<file path="config.mk">
export PLATFORM = asap7
export DESIGN_NAME = falafel_resp_fifo
export DESIGN_NICKNAME = d
export VERILOG_FILES = /design/src/rtl/falafel_pkg.sv /design/src/rtl/falafel_resp_fifo.sv
export SDC_FILE = /design/constraint.sdc
export NUM_CORES = 1
export LEC_CHECK = 0
export BUFFER_PORTS_ARGS = -buffer_cell BUFx2_ASAP7_75t_R
export CAP_MARGIN = 0
export CORE_MARGIN = 3
export CORE_UTILIZATION = 55
export CORNER = BC
export DETAILED_ROUTE_END_ITERATION = 16
export PLACE_DENSITY = 0.78
export SLEW_MARGIN = 10
export SYNTH_ARGS = -nofsm -noshare
export SYNTH_HDL_FRONTEND = slang
export SYNTH_SLANG_ARGS = --single-unit
export TNS_END_PERCENT = 30
</file>
<file path="constraint.sdc">
# times in ps, capacitances in fF
create_clock -name clk_i -period 220 [get_ports clk_i]
set_clock_uncertainty 15 [all_clocks]
set_input_delay 44 -clock clk_i [delete_from_list [all_inputs] [get_ports clk_i]]
set_output_delay 44 -clock clk_i [all_outputs]
set_load 1 [all_outputs]
</file>
<file path="src/rtl/falafel_pkg.sv">
// falafel_pkg
//   Shared constants for the falafel allocator datapath.
//   DATA_W : width of one response word.
package falafel_pkg;

  parameter int DATA_W = 64;

endpackage

</file>
<file path="src/rtl/falafel_resp_fifo.sv">
// falafel_resp_fifo
//   Response FIFO between the allocator core and the response output stage.
//   The core pushes one word per accepted push. The output stage reads through
//   a show-ahead port: the head word is visible on resp_fifo_dout_o whenever the
//   FIFO holds data, and a read strobe consumes it at the next clock edge.
//   An occupancy count gives the core back-pressure, and two sticky flags
//   record overflow/underflow attempts for debug.
//
// Ports
//   clk_i              : clock, all state changes on the rising edge
//   rst_i              : synchronous active-high reset
//   push_i             : write strobe from the core
//   push_data_i        : word to enqueue
//   resp_fifo_full_o   : count == DEPTH
//   resp_fifo_read_i   : pop strobe from the output stage
//   resp_fifo_empty_o  : count == 0
//   resp_fifo_dout_o   : head word, '0 when empty
//   usage_o            : current occupancy, 0..DEPTH
//   ovf_o              : sticky, a push was attempted while full
//   udf_o              : sticky, a read was attempted while empty
//
// Handshake semantics
//   Write side: push_i acts as "valid" and !resp_fifo_full_o as "ready"; a word
//   transfers on a rising edge where both are high. Read side:
//   !resp_fifo_empty_o acts as "valid" and resp_fifo_read_i as "ready"; the head
//   word is consumed on a rising edge where both are high. A strobe raised
//   while its partner is low is dropped and only sets the matching sticky
//   error flag. Both full and empty come from registered state only, so
//   neither strobe has a combinational path to any output.
//
// Parameter constraints
//   DEPTH must be a power of two and >= 2 so the pointers wrap naturally.
module falafel_resp_fifo #(
  parameter int DATA_W = falafel_pkg::DATA_W,
  parameter int DEPTH  = 8,
  parameter int CNT_W  = $clog2(DEPTH + 1)
) (
  input  logic              clk_i,
  input  logic              rst_i,
  input  logic              push_i,
  input  logic [DATA_W-1:0] push_data_i,
  output logic              resp_fifo_full_o,
  input  logic              resp_fifo_read_i,
  output logic              resp_fifo_empty_o,
  output logic [DATA_W-1:0] resp_fifo_dout_o,
  output logic [CNT_W-1:0]  usage_o,
  output logic              ovf_o,
  output logic              udf_o
);

  localparam int PTR_W = $clog2(DEPTH);

  // Storage and bookkeeping
  logic [DATA_W-1:0] mem [DEPTH];
  logic [PTR_W-1:0]  wr_ptr;
  logic [PTR_W-1:0]  rd_ptr;
  logic [CNT_W-1:0]  count;
  logic              ovf_q;
  logic              udf_q;

  // Decoded status and accept strobes
  logic full;
  logic empty;
  logic push_acc;
  logic pop_acc;

  assign full  = (count == CNT_W'(DEPTH));
  assign empty = (count == '0);

  // A push into a full FIFO is dropped even if a pop frees a slot in the same
  // cycle; full is taken from the registered count, never from the pop.
  assign push_acc = push_i && !full;
  assign pop_acc  = resp_fifo_read_i && !empty;

  // Pointers, occupancy and sticky error flags
  always_ff @(posedge clk_i) begin
    if (rst_i) begin
      wr_ptr <= '0;
      rd_ptr <= '0;
      count  <= '0;
      ovf_q  <= 1'b0;
      udf_q  <= 1'b0;
    end else begin
      if (push_acc) begin
        wr_ptr <= wr_ptr + PTR_W'(1);
      end
      if (pop_acc) begin
        rd_ptr <= rd_ptr + PTR_W'(1);
      end

      // Simultaneous push and pop leave the count unchanged.
      unique case ({push_acc, pop_acc})
        2'b10:   count <= count + CNT_W'(1);
        2'b01:   count <= count - CNT_W'(1);
        default: count <= count;
      endcase

      if (push_i && full) begin
        ovf_q <= 1'b1;
      end
      if (resp_fifo_read_i && empty) begin
        udf_q <= 1'b1;
      end
    end
  end

  // Memory array is not reset; stale contents are never visible because the
  // output is forced to zero while empty. A push in the reset cycle is ignored.
  always_ff @(posedge clk_i) begin
    if (!rst_i && push_acc) begin
      mem[wr_ptr] <= push_data_i;
    end
  end

  // Show-ahead read port. There is no bypass from push_data_i: a word pushed
  // into an empty FIFO appears one cycle later.
  always_comb begin
    resp_fifo_dout_o = '0;
    if (!empty) begin
      resp_fifo_dout_o = mem[rd_ptr];
    end
  end

  assign resp_fifo_full_o  = full;
  assign resp_fifo_empty_o = empty;
  assign usage_o           = count;
  assign ovf_o             = ovf_q;
  assign udf_o             = udf_q;

endmodule
</file>
==> metrics.yaml, run 1 <==
drcViolationCount: 0
grt_pass1_vias: 23400
n_fill_cell: 2854
fin_tns_setup_ps: -15207
cp_slowest_cell: "DFFHQNx3"
final_cell_mix: "DFFHQNx1, AO21x1, NAND2x1"
areaGrowthSynthToFinish_pct: 18.1
grt_start_max_net_pins: 39
place_hpwl_um: 5250
gp_congestion: 0.569
final_area_um2: 413
die_area_um2: 975
numClockSinks: 527
clk_pin_slew_ps: 21
synth.distinct_cells: 25
synth-seq-cells: 527
port_buffers: 139
yosysTopAreaCell: "DFFHQNx1"
diodes: 0
ys_seq_area_share_pct: 43.9
viasPerCell: 7.55
arrival_ps: 285
syn_area_um2: 350
power_density_nw_per_um2: 34000
h-tree-depth: 1
nets: 3257
required_ps: 161
synth_cells: 2812
p_leak_uw: 0.298
maxSlewHeadroom_pct: 74.1
failed_checks: "negative setup slack"
setup_ws_ps: -124
place_area_um2: 372
final_common_cell: "DFFHQNx1"
cts_root_buffer: "BUFx8"
finalWirelength_um: 8220
drtAntennaViolNets: 0
final_hold_viol_count: 0
cts_max_path_buffers: 3
max_clock_freq_ghz: 2.91
syn_nets: 2881
drv_cap: 0
period_needed_ps: 344
initial_utilization_pct: 56.0
die_w_um: 31.2
critPathCaptureType: "primary output"
drt_iter0_markers: 612
grt_pass1_wl_um: 12500
worst_pin_slew_ps: 83.0
rows: 92
drive_above_1_share_pct: 32.8
avgSynthCellArea_um2: 0.124
tritoncts: "built"
path_cells: "BUFx6f > BUFx12f > BUFx6f > NAND2x1 > OA211x2 > OR3x1 > AND3x1 > BUFx2"
grt_use_total_pct: 9.71
peakVddDrop_uv: 10600
path_class: "flip-flop to primary output"
synth_area_leaders: "DFFHQNx1, NAND2x1, AO21x1"
grt_overflow: 0
firstDrtPassIters: 4
synth_top_area_share_pct: 43.9
rsz0062_at_grt: "yes"
clk_latency_ps: 76
hp-class: "input pin to flip-flop"
core_area_um2: 625
routed-via-count: 26000
post-route-period-util_pct: 156
outcome: "complete, but fails checks"
io-pin-count: 140
worst-path-max-fanout: 20
avgRoutedWirePerCell_um: 2.39
ys_warn_count: 1
worst_setup_path_start_kind: "flip-flop"
slew_viol_final: 0
register_area_um2: 154
critPathMostFrequentCell: "BUFx6f"
cts_made_buffers: 27
multi_input_area_um2: 167
p_total_uw: 14000
critical_path.max_stage_delay_ps: 54
finalSetupViolCount: 568
dieHeight_um: 31.2
[registers in the layout (all words and copies together), names as in the netlist, named ones only]
register,flops
usage_o,4
udf_o,1
ovf_o,1
mem,512
wr_ptr,3
rd_ptr,3
[area by class of cell]
type | count | share of cell area, %
sequential | 527 | 37.2
clock buffer | 40 | 2.85
timing repair buffer | 574 | 14.6
multi-input combinational | 1785 | 40.5
inverter | 273 | 2.91
tap | 231 | 1.63
clock inverter | 9 | 0.314
[power breakdown]
group | internal (uW) | switching [uW] | leakage [uW] | total (uW)
Combinational | 3300 | 2310 | 0.209 | 5600
Clock | 1560 | 1320 | 0.0125 | 2880
Sequential | 4930 | 628 | 0.0766 | 5560
[Yosys cell counts]
cell type and instances:
BUFx4f 7, OAI21x1 2, NOR2x1 325, NAND3x1 1, OR5x1 3, OA211x2 259
FAx1 1, XOR2x2 1, INVx1 271, OR3x1 130, BUFx6f 7, BUFx3 44
AOI21x1 1, AND3x1 138, AND2x2 7, DFFHQNx1 527, OA21x2 130, NAND2x1 391
AND3x2 1, AO21x1 387, OR2x2 3, XNOR2x2 3, BUFx2 169, AND4x1 2
INVx2 2
[cells by family (layout without fill, tap and decap cells)]
| kind of cell | count (synthesis) | after routing | share of synthesized area, % |
|---|---|---|---|
| adder cells (fa/ha/maj) | 1 | 1 | 0.0583 |
| AND/OR/NAND/NOR | 1001 | 1001 | 25.1 |
| flip-flops | 527 | 527 | 43.9 |
| AO/OA/AOI/OAI | 779 | 779 | 22.2 |
| buffers and inverters | 500 | 896 | 8.57 |
| XOR/XNOR | 4 | 4 | 0.183 |
[metrics by stage]
stage	std cells	worst slack [ps]	util [%]	hold slack [ps]
after floorplan	2812	-2.72	-	28.6
after global placement	3144	-34.5	59.5	29.5
after detailed placement	3144	-35.0	59.5	29.5
after CTS	3427	-112	65.6	0.129
after global routing	3439	-131	66.1	0.764
final	3439	-124	66.1	0.222
[worst paths after layout]
| check | depth (start not counted) | to | slack [ps] | from |
|---|---|---|---|---|
| worst min register to register | 2 | mem[3][45] | 30 | mem[3][45] |
| worst min-delay path | 4 | mem[2][23] | 0.2 | push_data_i[23] |
| worst max-delay path | 8 | resp_fifo_dout_o[22] | -124 | flip-flop |
| worst max register to register | 8 | mem[3][33] | -35 | usage_o[1] |
[what timing repair did]
action,in CTS,in global routing
hold buffers,195,1
pin swaps,36,53
setup buffers,21,3
gates resized for setup,149,49
setup endpoints to repair,348,493
gates cloned,19,10
hold endpoints to repair,525,2
[worst max-delay path: cells and delay by family, from the launching register on]
kind | cells | cell delay (ps)
flops | 1 | 54
simple gates | 3 | 42
buf+inv | 4 | 71
compound gates | 1 | 27
[per-layer routing]
metal | routed length, um | part of all wire [%] | track usage [%]
M6 | 3 | 0.037 | 0
M3 | 4010 | 49 | 20.1
M5 | 209 | 2.5 | 1.51
M4 | 1040 | 13 | 2.39
M7 | 0 | 0 | 0
M2 | 2950 | 36 | 22.9
Power figures use the tool's default switching activity.
==> inputs of run 2 (changes only) <==
--- a/config.mk
+++ b/config.mk
@@ -5,13 +5,14 @@
 export SDC_FILE = /design/constraint.sdc
 export NUM_CORES = 1
 export LEC_CHECK = 0
+export ABC_AREA = 1
 export BUFFER_PORTS_ARGS = -buffer_cell BUFx2_ASAP7_75t_R
 export CAP_MARGIN = 0
 export CORE_MARGIN = 3
-export CORE_UTILIZATION = 55
+export CORE_UTILIZATION = 56
 export CORNER = BC
 export DETAILED_ROUTE_END_ITERATION = 16
-export PLACE_DENSITY = 0.78
+export PLACE_DENSITY = 0.79
 export SLEW_MARGIN = 10
 export SYNTH_ARGS = -nofsm -noshare
 export SYNTH_HDL_FRONTEND = slang
==> constraint.sdc (replaced) <==
# times in ps, capacitances in fF
create_clock -name clk_i -period 310 [get_ports clk_i]
set_clock_uncertainty 15 [all_clocks]
set_input_delay 62 -clock clk_i [delete_from_list [all_inputs] [get_ports clk_i]]
set_output_delay 62 -clock clk_i [all_outputs]
set_load 1 [all_outputs]
==> metrics.yaml, run 2 <==
synthArstFlopShare_pct: 0  # unchanged
fin_tns_setup_ps: -4706  # +10500 ps
areaGrowthSynthToFinish_pct: 5.18
hold_ws_ps: 3.20  # +2.98 ps
maxSlewHeadroom_pct: -45.5  # -120 points
n_fill_cell: 3590  # +26%
cts_max_path_buffers: 3  # unchanged
die_area_um2: 1080  # +11%
grt_pass1_vias: 27900  # +19%
yosys_most_used_dff: "DFFHQNx1"
critical_path.max_stage_delay_ps: 57  # +3 ps
crit_buf_inv: 2  # -2
ys_seq_area_share_pct: 37.9  # -6.0 points
multi_input_area_um2: 217  # +30%
synth_area_leaders: "DFFHQNx1, AO21x1, OR4x1"
grt_pass1_wl_um: 15300  # +22%
core_area_um2: 710  # +14%
cp_slowest_cell: "AO21x1"
period_needed_ps: 364
max_clock_freq_ghz: 2.75
worst_path_dominant_cell_family: "compound AO/OA/AOI/OAI gates"
ys_warn_count: 1  # unchanged
register_area_um2: 154  # about the same
diodes: 0  # unchanged
drtAntennaViolNets: 0  # unchanged
hp-class: "input pin to flip-flop"
finalWirelength_um: 10400  # +27%
final_cell_mix: "AO21x1, NAND2x1, DFFHQNx1"
gp_congestion: 0.560  # -1.6%
worst_pin_slew_ps: 465  # +382 ps
synth_common_cells: "AO21x1, NAND2x1, DFFHQNx1, OR4x1, BUFx2"
cts_root_buffer: "BUFx8"
synth_top_area_share_pct: 37.9  # -6.0 points
place_hpwl_um: 5670  # +8.1%
drive_above_1_share_pct: 10.8  # -22 points
failed_checks: "max-slew violations, negative setup slack"
arrival_ps: 412  # +127 ps
routed-via-count: 32000  # +23%
initial_utilization_pct: 57.0  # +1.0 points
h-tree-depth: 1  # unchanged
io-pin-count: 140  # unchanged
avgRoutedWirePerCell_um: 2.94  # +23%
port_buffers: 139  # unchanged
rows: 98  # +6.5%
slew_viol_final: 58  # +58
setup_ws_ps: -53.8  # +69.9 ps
path_class: "flip-flop to flip-flop"
final_area_um2: 426  # +3.1%
clk_latency_ps: 79  # +3 ps
synth-seq-cells: 527  # unchanged
nets: 3347  # +2.8%
numClockSinks: 527  # unchanged
synth_most_common_cell: "AO21x1"
avgSynthCellArea_um2: 0.120  # -3.3%
post-route-period-util_pct: 117
synth_cells: 3366  # +20%
drt_iter0_markers: 854  # +40%
tritoncts: "built"
grt_start_max_net_pins: 129  # +230%
final_common_cell: "AO21x1"
firstDrtPassIters: 4  # unchanged
grt_use_total_pct: 10.5  # +0.84 points
synth.distinct_cells: 22  # -12%
worst_setup_path_start_kind: "flip-flop"
grt_overflow: 0  # unchanged
power_density_nw_per_um2: 25800  # -24%
drv_cap: 0  # unchanged
syn_nets: 3435  # +19%
largest_register_ffs: 512  # unchanged
finalSetupViolCount: 120  # -79%
worst-path-max-fanout: 128  # +540%
critPathCaptureType: "flip-flop"
required_ps: 358  # +197 ps
place_ws_ps: 22.1  # +57.2 ps
cts_made_buffers: 27  # unchanged
p_leak_uw: 0.275  # -7.9%
path_cells: "INVx1 > NOR2x2 > BUFx6f > AO21x1 > NAND2x1"
peakVddDrop_uv: 10300  # -2.8%
viasPerCell: 9.01  # +19%
final_hold_viol_count: 0  # unchanged
drcViolationCount: 0  # unchanged
clk_pin_slew_ps: 22  # about the same
place_area_um2: 405  # +8.9%
yosysTopAreaCell: "DFFHQNx1"
largest_register: "mem"
dieHeight_um: 32.9  # +5.3%
outcome: "complete, but fails checks"
syn_area_um2: 405  # +16%
die_w_um: 32.9  # +5.3%
rsz0062_at_grt: "yes"
==> run 2: cell types whose count changed after synthesis, sizes merged, moves of 126 or more <==
cell	before	now
AO21	387	1026
OA21	130	4
INV	273	88
NOR2	325	78
BUF	227	388
OR3	130	0
OA211	259	0
OR4	0	512
NAND2	391	586
==> run 2: timing repair <==
action                     4_1_cts  5_1_grt
setup buffers                    9        9
gates resized for setup         46       49
hold endpoints to repair         6        1
gates cloned                     5       14
pin swaps                       29       70
setup endpoints to repair       64       64
hold buffers                     5        1
==> run 2: final timing paths <==
path,cells after the start,end,start,slack (ps)
worst max-delay path,5,mem[3][7],wr_ptr[2],-54
worst min-delay path,4,mem[2][27],push_data_i[27],3
worst max register to register,5,mem[3][7],wr_ptr[2],-54
worst min register to register,1,flip-flop,rd_ptr[1],28
==> run 2: area by class of cell <==
class | count | share of cell area [%]
timing repair buffer | 271 | 7.31
tap | 246 | 1.68
inverter | 88 | 0.989
multi-input combinational | 2363 | 51.0
clock buffer | 40 | 2.66
sequential | 527 | 36.1
clock inverter | 10 | 0.216
==> run 2: cells by family after synthesis <==
logic type | after synthesis | share of synthesized area (%)
AO/OA/AOI/OAI | 1109 | 24.5
XOR/XNOR | 1 | 0.0396
adder cells (fa/ha/maj) | 1 | 0.0504
buffers and inverters | 476 | 8.46
flip-flops | 527 | 37.9
AND/OR/NAND/NOR | 1252 | 29.0
==> run 2: per-layer routing <==
layer | vias to the layer above | global-route usage (%) | wire [um]
M3 | 2844 | 21.4 | 5080
M2 | 17200 | 25.4 | 3620
M6 | 0 | 0 | 0
M1 | 11700 | - | -
M5 | 2 | 1.64 | 217
M4 | 226 | 2.55 | 1520
M7 | - | 0 | 0
==> run 2: power by group <==
part,switching [uW],leakage [uW],internal [uW]
Clock,946,0.0120,1060
Sequential,406,0.0737,3840
Combinational,2440,0.189,2310
==> run 2: metrics by stage <==
| step | cells | total power (uW) | utilization (%) |
|---|---|---|---|
| finish | 3545 | 11000 | 60.0 |
| global route | 3545 | 11300 | 60.0 |
| CTS | 3522 | 10800 | 59.3 |
| detailed placement | 3453 | 8680 | 57.1 |
| global placement | 3453 | 8620 | 57.1 |
| floorplan | 3366 | 7920 | - |
==> run 2: worst min-delay path: stages <==
cell     delay (ps)
BUFx2            11
INVx1            17
OR4x1            17
NAND2x1           5
